File: src/rtl/hazard_pkg.sv
// hazard_pkg: FSM state encoding and the stall/flush output patterns shared by hazard_ctrl.
package hazard_pkg;
   typedef enum logic [1:0] {ST_RUN, ST_MEM_WAIT, ST_ERR} state_e;
   typedef struct packed {
      logic pc_stall;
      logic if_id_stall;
      logic id_exe_stall;
      logic exe_mem_stall;
      logic mem_wb_stall;
      logic if_id_flush;
      logic id_exe_flush;
      logic jump;
      logic bus_err;
   } ctrl_t;
   localparam ctrl_t CTRL_IDLE     = 9'b00000_0000;
   localparam ctrl_t CTRL_MEM_WAIT = 9'b11111_0000;
   localparam ctrl_t CTRL_LOAD_USE = 9'b11000_0100;
   localparam ctrl_t CTRL_JUMP     = 9'b00000_1110;
   localparam ctrl_t CTRL_ERR      = 9'b00000_1101;
endpackage

File: src/rtl/mem_wait_timer.sv
// mem_wait_timer: saturating 8-bit wait counter; expired_o flags the cycle whose count reaches limit_i.
module mem_wait_timer (
   input  logic       clk_i,
   input  logic       rst_i,
   input  logic       clear_i,
   input  logic       en_i,
   input  logic [7:0] limit_i,
   output logic       expired_o
);
   logic [7:0] cnt_q, cnt_d;
   always_comb cnt_d = clear_i ? 8'd0 : (en_i && cnt_q != 8'hFF) ? cnt_q + 8'd1 : cnt_q;
   always_ff @(posedge clk_i or negedge rst_i)
      if (!rst_i) cnt_q <= 8'd0;
      else cnt_q <= cnt_d;
   // cnt_q counts completed wait cycles, so the current one is the limit_i-th when cnt_q = limit_i-1
   assign expired_o = cnt_q >= limit_i - 8'd1;
endmodule

File: src/rtl/hazard_ctrl.sv
// hazard_ctrl: pipeline stall/flush control for load-use, jumps and memory wait states.
// Optional HAZARD_PERF_CNT_EN adds stall_cnt_o / flush_cnt_o cycle counters.
module hazard_ctrl
   import hazard_pkg::*;
#(
   parameter int MEM_TIMEOUT = 15,
   parameter int REG_ADDR_W  = 5
) (
   input  logic                  clk_i,
   input  logic                  rst_i,
   input  logic [REG_ADDR_W-1:0] id_rs1_i,
   input  logic [REG_ADDR_W-1:0] id_rs2_i,
   input  logic                  id_rs1_re_i,
   input  logic                  id_rs2_re_i,
   input  logic [REG_ADDR_W-1:0] ex_rd_i,
   input  logic                  ex_is_load_i,
   input  logic                  jumpe_i,
   input  logic                  mem_req_i,
   input  logic                  mem_ack_i,
   output logic                  pc_stall_o,
   output logic                  if_id_stall_o,
   output logic                  id_exe_stall_o,
   output logic                  exe_mem_stall_o,
   output logic                  mem_wb_stall_o,
   output logic                  if_id_flush_o,
   output logic                  id_exe_flush_o,
   output logic                  jumpe_o,
`ifdef HAZARD_PERF_CNT_EN
   output logic                  bus_err_o,
   output logic [31:0]           stall_cnt_o,
   output logic [31:0]           flush_cnt_o
`else
   output logic                  bus_err_o
`endif
);
   state_e state_q, state_d;
   logic   jump_pend_q, jump_pend_d;
   logic   expired, enter_wait, load_use, jump;
   ctrl_t  ctrl;
   mem_wait_timer u_timer (
      .clk_i     (clk_i),
      .rst_i     (rst_i),
      .clear_i   (state_q != ST_MEM_WAIT),
      .en_i      (state_q == ST_MEM_WAIT),
      .limit_i   (8'(MEM_TIMEOUT)),
      .expired_o (expired)
   );
   assign enter_wait = mem_req_i & ~mem_ack_i;
   assign load_use   = ex_is_load_i & (|ex_rd_i) &
                       ((id_rs1_re_i & (id_rs1_i == ex_rd_i)) | (id_rs2_re_i & (id_rs2_i == ex_rd_i)));
   // a jump seen while entering the wait is deferred and replayed after the ack
   assign jump       = jump_pend_q | (jumpe_i & ~enter_wait);
   always_comb begin
      state_d     = state_q;
      jump_pend_d = jump_pend_q;
      ctrl        = CTRL_IDLE;
      case (state_q)
         ST_RUN: begin
            ctrl        = jump ? CTRL_JUMP : (load_use & ~jumpe_i) ? CTRL_LOAD_USE : CTRL_IDLE;
            state_d     = enter_wait ? ST_MEM_WAIT : ST_RUN;
            jump_pend_d = jumpe_i & enter_wait;
         end
         ST_MEM_WAIT: begin
            ctrl    = CTRL_MEM_WAIT;
            state_d = mem_ack_i ? ST_RUN : expired ? ST_ERR : ST_MEM_WAIT;
         end
         ST_ERR: begin
            ctrl        = CTRL_ERR;
            state_d     = ST_RUN;
            jump_pend_d = 1'b0;
         end
         default: state_d = ST_RUN;
      endcase
   end
   always_ff @(posedge clk_i or negedge rst_i)
      if (!rst_i) begin
         state_q     <= ST_RUN;
         jump_pend_q <= 1'b0;
      end else begin
         state_q     <= state_d;
         jump_pend_q <= jump_pend_d;
      end
   assign pc_stall_o      = ctrl.pc_stall;
   assign if_id_stall_o   = ctrl.if_id_stall;
   assign id_exe_stall_o  = ctrl.id_exe_stall;
   assign exe_mem_stall_o = ctrl.exe_mem_stall;
   assign mem_wb_stall_o  = ctrl.mem_wb_stall;
   assign if_id_flush_o   = ctrl.if_id_flush;
   assign id_exe_flush_o  = ctrl.id_exe_flush;
   assign jumpe_o         = ctrl.jump;
   assign bus_err_o       = ctrl.bus_err;
`ifdef HAZARD_PERF_CNT_EN
   logic [31:0] stall_cnt_q, flush_cnt_q;
   always_ff @(posedge clk_i or negedge rst_i)
      if (!rst_i) begin
         stall_cnt_q <= 32'd0;
         flush_cnt_q <= 32'd0;
      end else begin
         stall_cnt_q <= stall_cnt_q + {31'd0, ctrl.pc_stall};
         flush_cnt_q <= flush_cnt_q + {31'd0, ctrl.id_exe_flush};
      end
   assign stall_cnt_o = stall_cnt_q;
   assign flush_cnt_o = flush_cnt_q;
`else
`endif
endmodule

File: config.mk
export PLATFORM = asap7
export DESIGN_NAME = hazard_ctrl
export DESIGN_NICKNAME = d
export VERILOG_FILES = /design/src/rtl/hazard_pkg.sv /design/src/rtl/mem_wait_timer.sv /design/src/rtl/hazard_ctrl.sv
export SDC_FILE = /design/constraint.sdc
export NUM_CORES = 1
export LEC_CHECK = 0
export ABC_AREA = 0
export BUFFER_PORTS_ARGS = -buffer_cell BUFx2_ASAP7_75t_R
export CORE_ASPECT_RATIO = 0.8
export CORE_UTILIZATION = 50
export CORNER = BC
export CTS_CLUSTER_SIZE = 24
export DETAILED_ROUTE_END_ITERATION = 16
export PLACE_DENSITY_LB_ADDON = 0.08
export SETUP_SLACK_MARGIN = 20.0
export SLEW_MARGIN = 10
export SYNTH_ARGS = -nofsm -noshare
export SYNTH_HDL_FRONTEND = slang
export SYNTH_SLANG_ARGS = --single-unit
File: constraint.sdc
# times in ps, capacitances in fF
create_clock -name clk_i -period 190 [get_ports clk_i]
set_clock_uncertainty 15 [all_clocks]
set_input_delay 19 -clock clk_i [delete_from_list [all_inputs] [get_ports clk_i]]
set_output_delay 19 -clock clk_i [all_outputs]
set_load 10 [all_outputs]
Word-level counts from Yosys, hierarchy flattened
Cells that the tools add are included.

Register bits: 11. Input bits: 23. Output and inout bits: 9. Word-level logic and storage cells: 39.

Add/sub/neg operators: 1. Magnitude comparators: 1. Equal/unequal tests: 6. Multiplexer cells: 10. Bitwise gates (word level): 13. Reduce and logical (&&, ||, !) cells: 5.

Operators by type and width (count): 9-bit one-hot mux with 3 select lines (1); 9-bit 2-to-1 mux (2); 8-bit 2-to-1 mux (2); 5-bit == test (2); 8-bit by 1-bit adder with 8-bit output (second input constant) (1); 1-bit bitwise AND (8); 8-bit by 4-bit greater-or-equal comparator with 1-bit output (second input constant) (1); 8-bit != test (second input constant) (1); 5-bit OR reduction (1); 2-bit 2-to-1 mux (2); 2-bit one-hot mux with 2 select lines (1); 2-bit nonzero test (2); 1-bit inverter (3); 2-bit by 1-bit == test with 1-bit output (second input constant) (1); 2-bit == test (second input constant) (1); 2-bit zero test (1); 2-bit by 1-bit != test with 1-bit output (second input constant) (1); 1-bit OR (2); 1-bit one-hot mux with 2 select lines (1); 1-bit logical AND (1); 1-bit 2-to-1 mux (1).

Depth between registers and ports, before layout
Gate-level depths: netlist of run 1.

Depth after elaboration: 8. Depth in mapped cells: 5. Gate-level depth less buffers: 5.

Modules after synthesis
A second synthesis of run 1 with hierarchy kept.

Cells, all modules: 130. Area total of the unflattened synthesis: 16.111 µm².

By module, submodules not included: mem_wait_timer (instances 1, cells each 85, area each 10.498 µm², sequential area each 3.033 µm²); hazard_ctrl (instances 1, cells each 45, area each 5.613 µm², sequential area each 1.137 µm²).

Worst setup path before layout of run 1
No wires, ideal clock.

Kind: reg-to-output. Start point: register state_q[0]. End point: output pc_stall_o. Arrival: 210.5 ps. Required time: 156.0 ps. Slack: -54.5 ps. Cell stages (with the launch flop): 6. Buffers on the path: 1. Cell sequence: DFFASRHQNx1 > INVx1 > NAND2x1 > INVx1 > AO21x1 > BUFx2.

Word-level cells in the longest chain between the ends: 2. Elaborated cells on any way between the ends: 4. Classes of those cells: 2 x eq/ne; 1 x mux; 1 x reduce/logical.

Ends and longest elaborated chain: from (decl) (line hazard_ctrl.sv:36) `state_e state_q, state_d;`; from (signal assigned) (line hazard_ctrl.sv:80) `state_q <= state_d;`; 2-bit == test (tied with other cells) (line hazard_ctrl.sv:57) `case (state_q)`; 9-bit one-hot mux with 3 select lines * (line hazard_ctrl.sv:57); to (decl) (line hazard_ctrl.sv:20) `output logic pc_stall_o,`.

Mark *: on every way between the ends. The rest lies on a longest branch, timed or not.

Worst setup path after layout of run 1
Start point: register state_q[0]. End point: output if_id_stall_o.

Word-level cells in the longest chain between the ends: 2. Elaborated cells on any way between the ends: 4. Classes of those cells: 2 x eq/ne; 1 x mux; 1 x reduce/logical.

Ends and longest elaborated chain: 2-bit == test (tied with other cells) (line hazard_ctrl.sv:57); 9-bit one-hot mux with 3 select lines * (line hazard_ctrl.sv:57); to (decl) (line hazard_ctrl.sv:21) `output logic if_id_stall_o,`.

Marks and branches as above.

==> impl_metrics.csv, run 1 <==
group,metric,value,unit
finish,drive_above_1_share,0.645,
logic_synthesis,synth_area_per_cell,0.141,sq um
sta,fin_crit_sh,1.04,
logic_synthesis,async_reset_ff_frac,1.00,
sta,slew_viol_final,0,
sta,fmax,5040,MHz
logic_synthesis,synthTopCellsByArea,"DFFASRHQNx1, XNOR2x2, OAI21x1, AND2x2, INVx1",
cts,clock-sinks,11,
logic_synthesis,yosysWarnings,1,
worst_setup_path,critical_path_arrival,164,ps
logic_synthesis,ys_types,26,
power,leakagePower,12.4,nW
die,ios,32,
cts,cts_tree,"done",
drt,drtIter0Drc,25,
sta,tightest_slew,36.4,ps
run_status,failed_checks,"negative setup slack",
logic_synthesis,synthMostInstantiatedCell,"DFFASRHQNx1",
placement,io_buffers,31,
run,max-cap-violations,0,
worst_setup_path,path_buf_inv,1,
logic_synthesis,ys_seq_area_frac,0.369,
worst_setup_path,rr_worst_depth,8,
sta,setup_ws,-8.47,ps
power,total_power,0.236,mW
sta,whs,1.58,ps
hold_path,worstHoldPathCells,4,
logic_synthesis,synthesis.area,11.3,sq um
die,die_w,7.31,um
logic_synthesis,yosys.area.top_type,"DFFASRHQNx1",
logic_synthesis,synthesis.instances,80,
power,power_density,12400,nW/um^2
worst_setup_path,max_stage_delay,50,ps
drt,drtAntennaViolNets,0,
finish,syn_to_final_growth,67.6,%
logic_synthesis,ys.flop_type,"DFFASRHQNx1",
die,fp.coreArea,21.2,sq um
sta,fin_setup_tns,-26.3,ps
run_status,status,"complete, but fails checks",
cts,cts_buffers,3,
sta,min_period,198,ps
worst_setup_path,worstPathCellList,"AND2x2, AND5x2, AO21x2, BUFx6f",
drt,wl_per_cell,1.71,um
sta,rsz0062_at_grt,"true",
sta,final-setup-viol-count,6,
grt,grt_start_max_net_pins,12,
placement,hpwlAfterDp,184,um
worst_setup_path,startpoint_type,"register",
drt,first_pass_iters,4,
cts,clkTransAtPathRegs,18,ps
worst_setup_path,end_kind,"output pin",
drt,wl_m3,148,um
worst_setup_path,cp_top_family,"flip-flops",
worst_setup_path,r2r_slack,14,ps
grt,grt_pass1_wl,452,um
drt,vias,1088,
logic_synthesis,synth-seq-cells,11,
worst_setup_path,worstPathRequired,156,ps
cts,clock_path_buffers,2,
finish,nets,176,
drt,wl_m4,41,um
die,start_util,0.533,
sta,relSlewSlack,0.886,
cts,clk_latency,31,ps
grt,overflow,0,
drt,post-route-drc-count,0,
die,row_count,15,
die,fp.dieArea,45.7,sq um
drt,wl_m2,103,um
worst_setup_path,cp.depth,4,
sta,hold_violations,0,
cts,h-tree-depth,1,
drt,via_per_inst,5.98,
cts,root_buffer,"BUFx2",
grt,groute.usage.overall,0.0817,
logic_synthesis,synth.top_cell.area_share,0.369,
placement,gp_congestion,0.505,
worst_setup_path,slowest_stage,"DFFASRHQNx1",
power,irDropWorstVdd,5270,uV
die,die_h,6.25,um
drt,routed_wirelength,311,um
grt,grt_pass1_vias,1023,
worst_setup_path,cp_max_fo,4,
logic_synthesis,yosys-top-cells-count,"DFFASRHQNx1, XNOR2x2, INVx1, AND2x2, OAI21x1",
finish,num_antenna_cells,0,
worst_setup_path,crit_type,"reg2out",
hold_path,hold_path.class,"in2reg",
[layout by cell type (no fill, tap or decap), drive strengths merged, types with 2 or more instances in the layout]
cell type,instances
NAND2,2
OR3,2
AND4,3
OAI21,5
AND3,2
OA21,3
TIEHI,11
BUF,66
NOR2,3
XNOR2,10
OA211,2
OR4,3
OR2,2
XOR2,2
DFFASRHQN,11
AND2,6
OR5,2
AO21,3
INV,9
[sequential cells by signal (all words and copies together) (netlist names)]
signal / flops
jump_pend_q: 1
state_q: 2
u_timer.cnt_q: 8
[per-stage QoR]
stage	std cells	utilization	cell area [sq um]	setup WS (ps)
after floorplan	90	-	11.9	-5.49
after global placement	156	0.726	15.4	13.6
after detailed placement	156	0.726	15.4	12.0
after CTS	176	0.858	18.2	-7.07
after global routing	182	0.893	18.9	-11.8
final	182	0.893	18.9	-8.47
[final timing paths]
check | startpoint | to
max in group asynchronous | rst_i | state_q[0]
hold reg to reg | u_timer.cnt_q[7] | u_timer.cnt_q[7]
setup / recovery | state_q[0] | if_id_stall_o
setup reg to reg | state_q[0] | state_q[0]
min in group asynchronous | rst_i | u_timer.cnt_q[5]
hold / removal | mem_req_i | jump_pend_q
[cell families (layout without fill, tap and decap cells)]
group                     after synthesis  after routing  share of synthesized area
DFF                                    11             11                      0.369
buffers and inverters                  13             75                     0.0619
and+or+nand+nor                        26             26                      0.219
xor gates and xnor gates               12             12                      0.170
other                                   1             11                    0.00387
AOI/OAI and AO/OA                      17             17                      0.175
[layout make-up]
type                       count  area [sq um]
multi-input combinational     55          6.59
timing repair buffer          62          6.11
sequential                    11          4.17
fill                          77          2.27
tap                           30         0.875
tie                           11         0.481
inverter                       9         0.423
clock buffer                   4         0.292
[routing by layer]
layer / vias up / GRT usage / share of wire
M3: 87 / 0.163 / 0.48
M2: 573 / 0.172 / 0.33
M5: 0 / 0.0304 / 0.051
M1: 406 / - / -
M4: 22 / 0.0350 / 0.13
M6: 0 / 0 / 0
M7: - / 0 / 0
[power breakdown]
group | leakage [nW] | switching, mW | internal, mW
Sequential | 1.12 | 0.00213 | 0.0539
Combinational | 11.1 | 0.0553 | 0.0651
Clock | 0.174 | 0.0313 | 0.0279
Total | 12.4 | 0.0887 | 0.147
[repair_timing]
item / in CTS / in global routing
endpoints found under the hold margin: 14 / 0
pin swaps: 7 / 6
gates resized for setup: 31 / 6
setup endpoints to repair: 11 / 16
setup buffers: 10 / 6
hold buffers: 6 / 0
[worst register-to-register path, stage delays in order, from the launching register on]
cell	delay (ps)
DFFASRHQNx1	51
INVx1	15
NAND2x1	14
INVx3	11
BUFx6f	13
BUFx6f	11
AOI22x1	9
NOR2x1	12
BUFx3	14
Power figures use the tool's default switching activity.
==> inputs of run 2 (changes only) <==
--- a/config.mk
+++ b/config.mk
@@ -5,10 +5,10 @@
 export SDC_FILE = /design/constraint.sdc
 export NUM_CORES = 1
 export LEC_CHECK = 0
-export ABC_AREA = 0
+export ABC_AREA = 1
 export BUFFER_PORTS_ARGS = -buffer_cell BUFx2_ASAP7_75t_R
 export CORE_ASPECT_RATIO = 0.8
-export CORE_UTILIZATION = 50
+export CORE_UTILIZATION = 35
 export CORNER = BC
 export CTS_CLUSTER_SIZE = 24
 export DETAILED_ROUTE_END_ITERATION = 16
==> run 2 against run 1 <==
  * The run still ends with negative setup slack unresolved
  * Critical path depth grew 2
  * Register-to-register slack gained 10 ps
  * Area after synthesis grew 15%
  * Synthesized cell count grew 23%
  * Design area grew 5.3%
  * Cell count grew 9.3%
  * Largest power group unchanged
==> impl_metrics.csv, run 2 <==
group,metric,value,unit
sta,fmax,4950,MHz
cts,clock_path_buffers,2,
logic_synthesis,synth-compound-area-share,0.135,
cts,cts_tree,"done",
power,pwr-share-clk,0.221,
grt,overflow,0,
sta,final-setup-viol-count,4,
drt,via_per_inst,4.97,
hold_path,hold_path.class,"in2reg",
placement,post-place-ws,10.1,ps
finish,fin_area,19.9,sq um
drt,drtAntennaViolNets,0,
cts,clk_latency,30,ps
grt,grt_start_max_net_pins,12,
power,netSwitchingFraction,0.412,
drt,wl_per_cell,1.26,um
logic_synthesis,synth_fa_ha_area_frac,0,
power,sequentialPowerShare,0.232,
sta,min_period,202,ps
sta,tightest_slew,36.6,ps
drt,drtIter0Drc,7,
cts,h-tree-depth,1,
sta,slew_viol_final,0,
sta,relSlewSlack,0.886,
logic_synthesis,yosys.area.top_type,"DFFASRHQNx1",
placement,placed_cell_area,16.9,sq um
finish,multiInputGateArea,7.80,sq um
power,power_frac_comb,0.548,
grt,grt_pass1_wl,445,um
die,die_w,8.80,um
logic_synthesis,synth_comb_area_leader,"simple AND/OR/NAND/NOR gates",
drt,first_pass_iters,2,
logic_synthesis,synthTopCellsByArea,"DFFASRHQNx1, XNOR2x2, NOR2x1, AOI21x1, NAND2x1",
finish,mostFrequentLayoutCell,"BUFx2",
sta,rsz0062_at_grt,"true",
power,leakagePower,11.6,nW
logic_synthesis,yosysWarnings,1,
worst_setup_path,worstPathRequired,156,ps
finish,nets,185,
sta,hold_violations,0,
drt,routed_wirelength,250,um
logic_synthesis,synth.top_cell.area_share,0.322,
logic_synthesis,yosys-top-cells-count,"INVx1, DFFASRHQNx1, NOR2x1, NAND2x1, XNOR2x2",
finish,largest_reg_flops,8,
worst_setup_path,critical_path_arrival,168,ps
finish,most-common-layout-cells,"BUFx2, INVx1, BUFx3",
logic_synthesis,synthesis.area,12.9,sq um
worst_setup_path,crit_type,"reg2out",
logic_synthesis,synth_area_per_cell,0.132,sq um
drt,vias,989,
run_status,failed_checks,"negative setup slack",
grt,grt_pass1_vias,1058,
run,max-cap-violations,0,
sta,setup_ws,-12.1,ps
logic_synthesis,synth_xor_area_frac,0.149,
drt,post-route-drc-count,0,
finish,num_antenna_cells,0,
die,fp.dieArea,65.5,sq um
worst_setup_path,startpoint_type,"register",
logic_synthesis,ys.flop_type,"DFFASRHQNx1",
power,p_int,0.151,mW
power,total_power,0.257,mW
power,irDropWorstVdd,2980,uV
logic_synthesis,synth-seq-cells,11,
die,row_count,19,
die,start_util,0.374,
die,die_h,7.44,um
logic_synthesis,ys_types,21,
die,fp.coreArea,34.6,sq um
placement,gp_congestion,0.483,
finish,top_regs,"u_timer.cnt_q: 8 flops, state_q: 2 flops, jump_pend_q: 1 flops",
logic_synthesis,ys_seq_area_frac,0.322,
logic_synthesis,synthSimpleGateAreaFrac,0.305,
cts,clock-sinks,11,
power,p_sw,0.106,mW
placement,hpwlAfterDp,206,um
cts,root_buffer,"BUFx2",
cts,clkTransAtPathRegs,15,ps
finish,drive_above_1_share,0.522,
run_status,status,"complete, but fails checks",
logic_synthesis,async_reset_ff_frac,1.00,
worst_setup_path,cp_max_fo,2,
power,power_density,12900,nW/um^2
logic_synthesis,synthesis.instances,98,
grt,groute.usage.overall,0.0527,
finish,regArea,4.17,sq um
finish,fillers,212,
sta,fin_setup_tns,-42.9,ps
worst_setup_path,end_kind,"output pin",
finish,stdcell_count,199,
finish,syn_to_final_growth,54.1,%
die,ios,32,
logic_synthesis,synthMostInstantiatedCell,"INVx1",
sta,fin_crit_sh,1.06,
placement,dp.cells,177,
finish,largest_register,"u_timer.cnt_q",
cts,cts_buffers,3,
placement,io_buffers,31,
run 2: repair_timing:
action                     in CTS  in global routing
setup endpoints to repair      15                 15
cloned                          0                  0
pin swaps                       5                 10
resized for setup              32                  6
setup buffers                   5                  7
hold buffers                    6                  0
hold endpoints to repair       13                  0
run 2: layer usage:
layer  share of wire  global-route usage  wire, um
M7                 0                   0         0
M6                 0                   0         0
M5             0.076              0.0280        19
M4             0.068              0.0239        17
M3              0.44              0.0905       109
M2              0.41               0.119       103
run 2: layout make-up:
cell class / instances / share of cell area
clock buffer: 4 / 0.0146
inverter: 20 / 0.0482
timing repair buffer: 52 / 0.257
tie: 11 / 0.0241
tap: 38 / 0.0556
sequential: 11 / 0.209
multi-input combinational: 63 / 0.391
run 2: per-stage QoR:
stage,hold WS [ps],util
global route,0.786,0.576
finish,0.997,0.576
global placement,8.68,0.487
floorplan,-12.9,-
detailed placement,8.60,0.487
CTS,0.206,0.554
run 2: path summary, 6_finish.rpt:
check | cells past startpoint | startpoint | to | slack, ps
max in group asynchronous | 4 | rst_i | u_timer.cnt_q[6] | 140
min | 3 | mem_ack_i | state_q[0] | 1
max reg2reg | 7 | u_timer.cnt_q[3] | u_timer.cnt_q[6] | 24
min reg2reg | 1 | u_timer.cnt_q[7] | u_timer.cnt_q[6] | 28
max | 6 | state_q[0] | if_id_stall_o | -12
min in group asynchronous | 4 | rst_i | u_timer.cnt_q[3] | 8
run 2: critical path, stage by stage, from the launching register on:
cell	delay [ps]
DFFASRHQNx1	45
NAND2x1	10
OR4x1	26
NOR2x1	10
OAI21x1	14
NAND2x2	14
BUFx6f	18
run 2: logic make-up (layout without fill, tap and decap cells):
| group | count (synthesis) | in the layout |
|---|---|---|
| simple gates | 36 | 36 |
| flops | 11 | 11 |
| buf+inv | 23 | 76 |
| compound gates | 15 | 15 |
| xor+xnor | 12 | 12 |
| other cells | 1 | 11 |
run 2: power groups by stage:
stage	Combinational (mW)	Clock, mW	Sequential (mW)
after CTS	0.135	0.0580	0.0595
after global placement	0.104	0	0.0615
after detailed placement	0.104	0	0.0617
after floorplan	0.0780	0	0.0620
after global routing	0.145	0.0613	0.0596
final	0.141	0.0567	0.0594
==> inputs of run 3 (changes only) <==
--- a/config.mk
+++ b/config.mk
@@ -6,7 +6,7 @@
 export NUM_CORES = 1
 export LEC_CHECK = 0
 export ABC_AREA = 1
-export BUFFER_PORTS_ARGS = -buffer_cell BUFx2_ASAP7_75t_R
+export BUFFER_PORTS_ARGS = -buffer_cell BUFx4_ASAP7_75t_R
 export CORE_ASPECT_RATIO = 0.8
 export CORE_UTILIZATION = 35
 export CORNER = BC
==> run 3 against run 2 <==
  * First-iteration DRC count increased by 43%
  * Critical endpoint is now pc_stall_o
  * Register-to-register slack about the same
  * Non-clock buffer count decreased by 1
  * Combinational power about the same
  * Maximum frequency increased by 0.25%
  * The run still ends with negative setup slack unresolved
  * Critical path depth unchanged
  * Clock power increased by 0.9%
  * Clock-buffer cell count unchanged
  * Cell count decreased by 0.50%
  * Largest cell class unchanged
  * Design area increased by 2.1%
  * Utilization increased by 1.2 points
  * Setup slack improved by 0.51 ps
==> impl_metrics.csv, run 3 (same netlist as run 2, synthesis figures left out) <==
group,metric,value,unit
worst_setup_path,cp_max_fo,2,
cts,clkTransAtPathRegs,15,ps
drt,drtIter0Drc,10,
worst_setup_path,critical_path_arrival,168,ps
worst_setup_path,timing.rr.end,"u_timer.cnt_q[4]",
drt,first_pass_iters,2,
power,total_power,0.259,mW
sta,tightest_slew,38.6,ps
cts,root_buffer,"BUFx2",
power,leakagePower,12.2,nW
sta,fin_crit_sh,1.06,
cts,clock_path_buffers,2,
finish,drive_above_1_share,0.513,
cts,h-tree-depth,1,
placement,post-place-ws,11.7,ps
worst_setup_path,slowest_stage,"DFFASRHQNx1",
worst_setup_path,cp_top_family,"simple AND/OR/NAND/NOR gates",
worst_setup_path,rr_worst_depth,7,
finish,num_antenna_cells,0,
worst_setup_path,path_buf_inv,1,
finish,top_regs,"u_timer.cnt_q: 8 flops, state_q: 2 flops, jump_pend_q: 1 flops",
drt,drtAntennaViolNets,0,
finish,syn_to_final_growth,57.3,%
run_status,failed_checks,"negative setup slack",
worst_setup_path,r2r_slack,22,ps
placement,gp_congestion,0.476,
run,max-cap-violations,0,
power,power_density,12700,nW/um^2
die,fp.coreArea,34.6,sq um
worst_setup_path,worstPathRequired,156,ps
finish,nets,184,
drt,vias,977,
placement,hpwlAfterDp,209,um
grt,groute.usage.overall,0.0532,
worst_setup_path,end_kind,"output pin",
worst_setup_path,cp.depth,6,
die,fp.dieArea,65.5,sq um
die,start_util,0.374,
worst_setup_path,worstPathCellList,"NAND2x1, OR4x1, NOR2x1, OAI21x1, NAND2x2, BUFx6f",
grt,grt_pass1_vias,1040,
finish,fin_area,20.4,sq um
worst_setup_path,max_stage_delay,45,ps
sta,min_period,202,ps
drt,wl_per_cell,1.29,um
worst_setup_path,crit_type,"reg2out",
sta,setup_ws,-11.6,ps
grt,grt_pass1_wl,442,um
worst_setup_path,crit_path_end,"pc_stall_o",
finish,largest_reg_flops,8,
grt,overflow,0,
placement,placed_cell_area,17.8,sq um
cts,clk_latency,30,ps
drt,via_per_inst,4.93,
sta,hold_violations,0,
sta,fmax,4960,MHz
worst_setup_path,crit_path_start,"state_q[0]",
placement,io_buffers,31,
drt,post-route-drc-count,0,
sta,relSlewSlack,0.879,
finish,mostFrequentLayoutCell,"BUFx4",
power,irDropWorstVdd,2890,uV
grt,grt_start_max_net_pins,12,
die,ios,32,
hold_path,hold_path.class,"in2async",
die,die_h,7.44,um
worst_setup_path,startpoint_type,"register",
finish,most-common-layout-cells,"BUFx4, INVx1, BUFx3",
worst_setup_path,worstReg2RegStart,"u_timer.cnt_q[3]",
finish,largest_register,"u_timer.cnt_q",
cts,clock-sinks,11,
cts,cts_buffers,3,
run_status,status,"complete, but fails checks",
drt,routed_wirelength,255,um
sta,final-setup-viol-count,3,
sta,slew_viol_final,0,
die,row_count,19,
die,die_w,8.80,um
sta,rsz0062_at_grt,"true",
cts,cts_tree,"done",
==> run 3: cell count changes in the layout (fill, tap and decap cells not counted), sizes merged <==
cell  previous run  this run
BUF             56        55
==> run 3: power by group <==
| group | internal (mW) | leakage [nW] | switching (mW) |
|---|---|---|---|
| clock | 0.0279 | 0.174 | 0.0293 |
| combinational | 0.0704 | 10.9 | 0.0723 |
| sequential | 0.0562 | 1.12 | 0.00324 |
==> run 3: final cells by class <==
cell class,instances,area (sq um)
inverters,20,0.933
repair buffers,51,5.64
fillers,215,14.3
flip-flops and latches,11,4.17
well taps,38,1.11
clock buffers,4,0.292
tie cells,11,0.481
multi-input cells,63,7.74
==> run 3: through the flow <==
| stage | util | setup TNS (ps) | hold WS [ps] | std cells |
|---|---|---|---|---|
| 2_1_floorplan | - | -6.44 | -12.9 | 108 |
| 3_3_place_gp | 0.513 | 0 | 13.6 | 177 |
| 3_5_place_dp | 0.513 | 0 | 13.6 | 177 |
| 4_1_cts | 0.570 | -37.5 | 1.45 | 191 |
| 5_1_grt | 0.588 | -57.4 | 1.49 | 198 |
| 6_report | 0.588 | -34.2 | 1.11 | 198 |
==> run 3: what timing repair did <==
item,in CTS,in global routing
setup endpoints to repair,15,15
pin swaps,5,8
endpoints found under the hold margin,13,0
hold buffers,5,0
resized for setup,23,1
gates cloned,0,0
setup buffers,5,7
==> run 3: routing by layer <==
layer	global-route usage	routed length, um	up-vias
M1	-	-	412
M2	0.115	100	499
M3	0.0929	114	41
M4	0.0257	16	25
M5	0.0306	23	0
M6	0	0	0
M7	0	0	-
==> run 3: tightest hold or removal path, cell delays in order <==
cell and delay [ps]:
BUFx2 10, BUFx4 16, BUFx2 24
==> run 3: worst min-delay path by stage <==
stage / end / cells after the start / start / slack, ps
floorplan: jump_pend_q / 0 / rst_i / -13
global placement: u_timer.cnt_q[3] / 1 / rst_i / 14
detailed placement: u_timer.cnt_q[3] / 1 / rst_i / 14
CTS: u_timer.cnt_q[3] / 3 / rst_i / 1
global route: u_timer.cnt_q[2] / 3 / rst_i / 1
finish: u_timer.cnt_q[3] / 3 / rst_i / 1
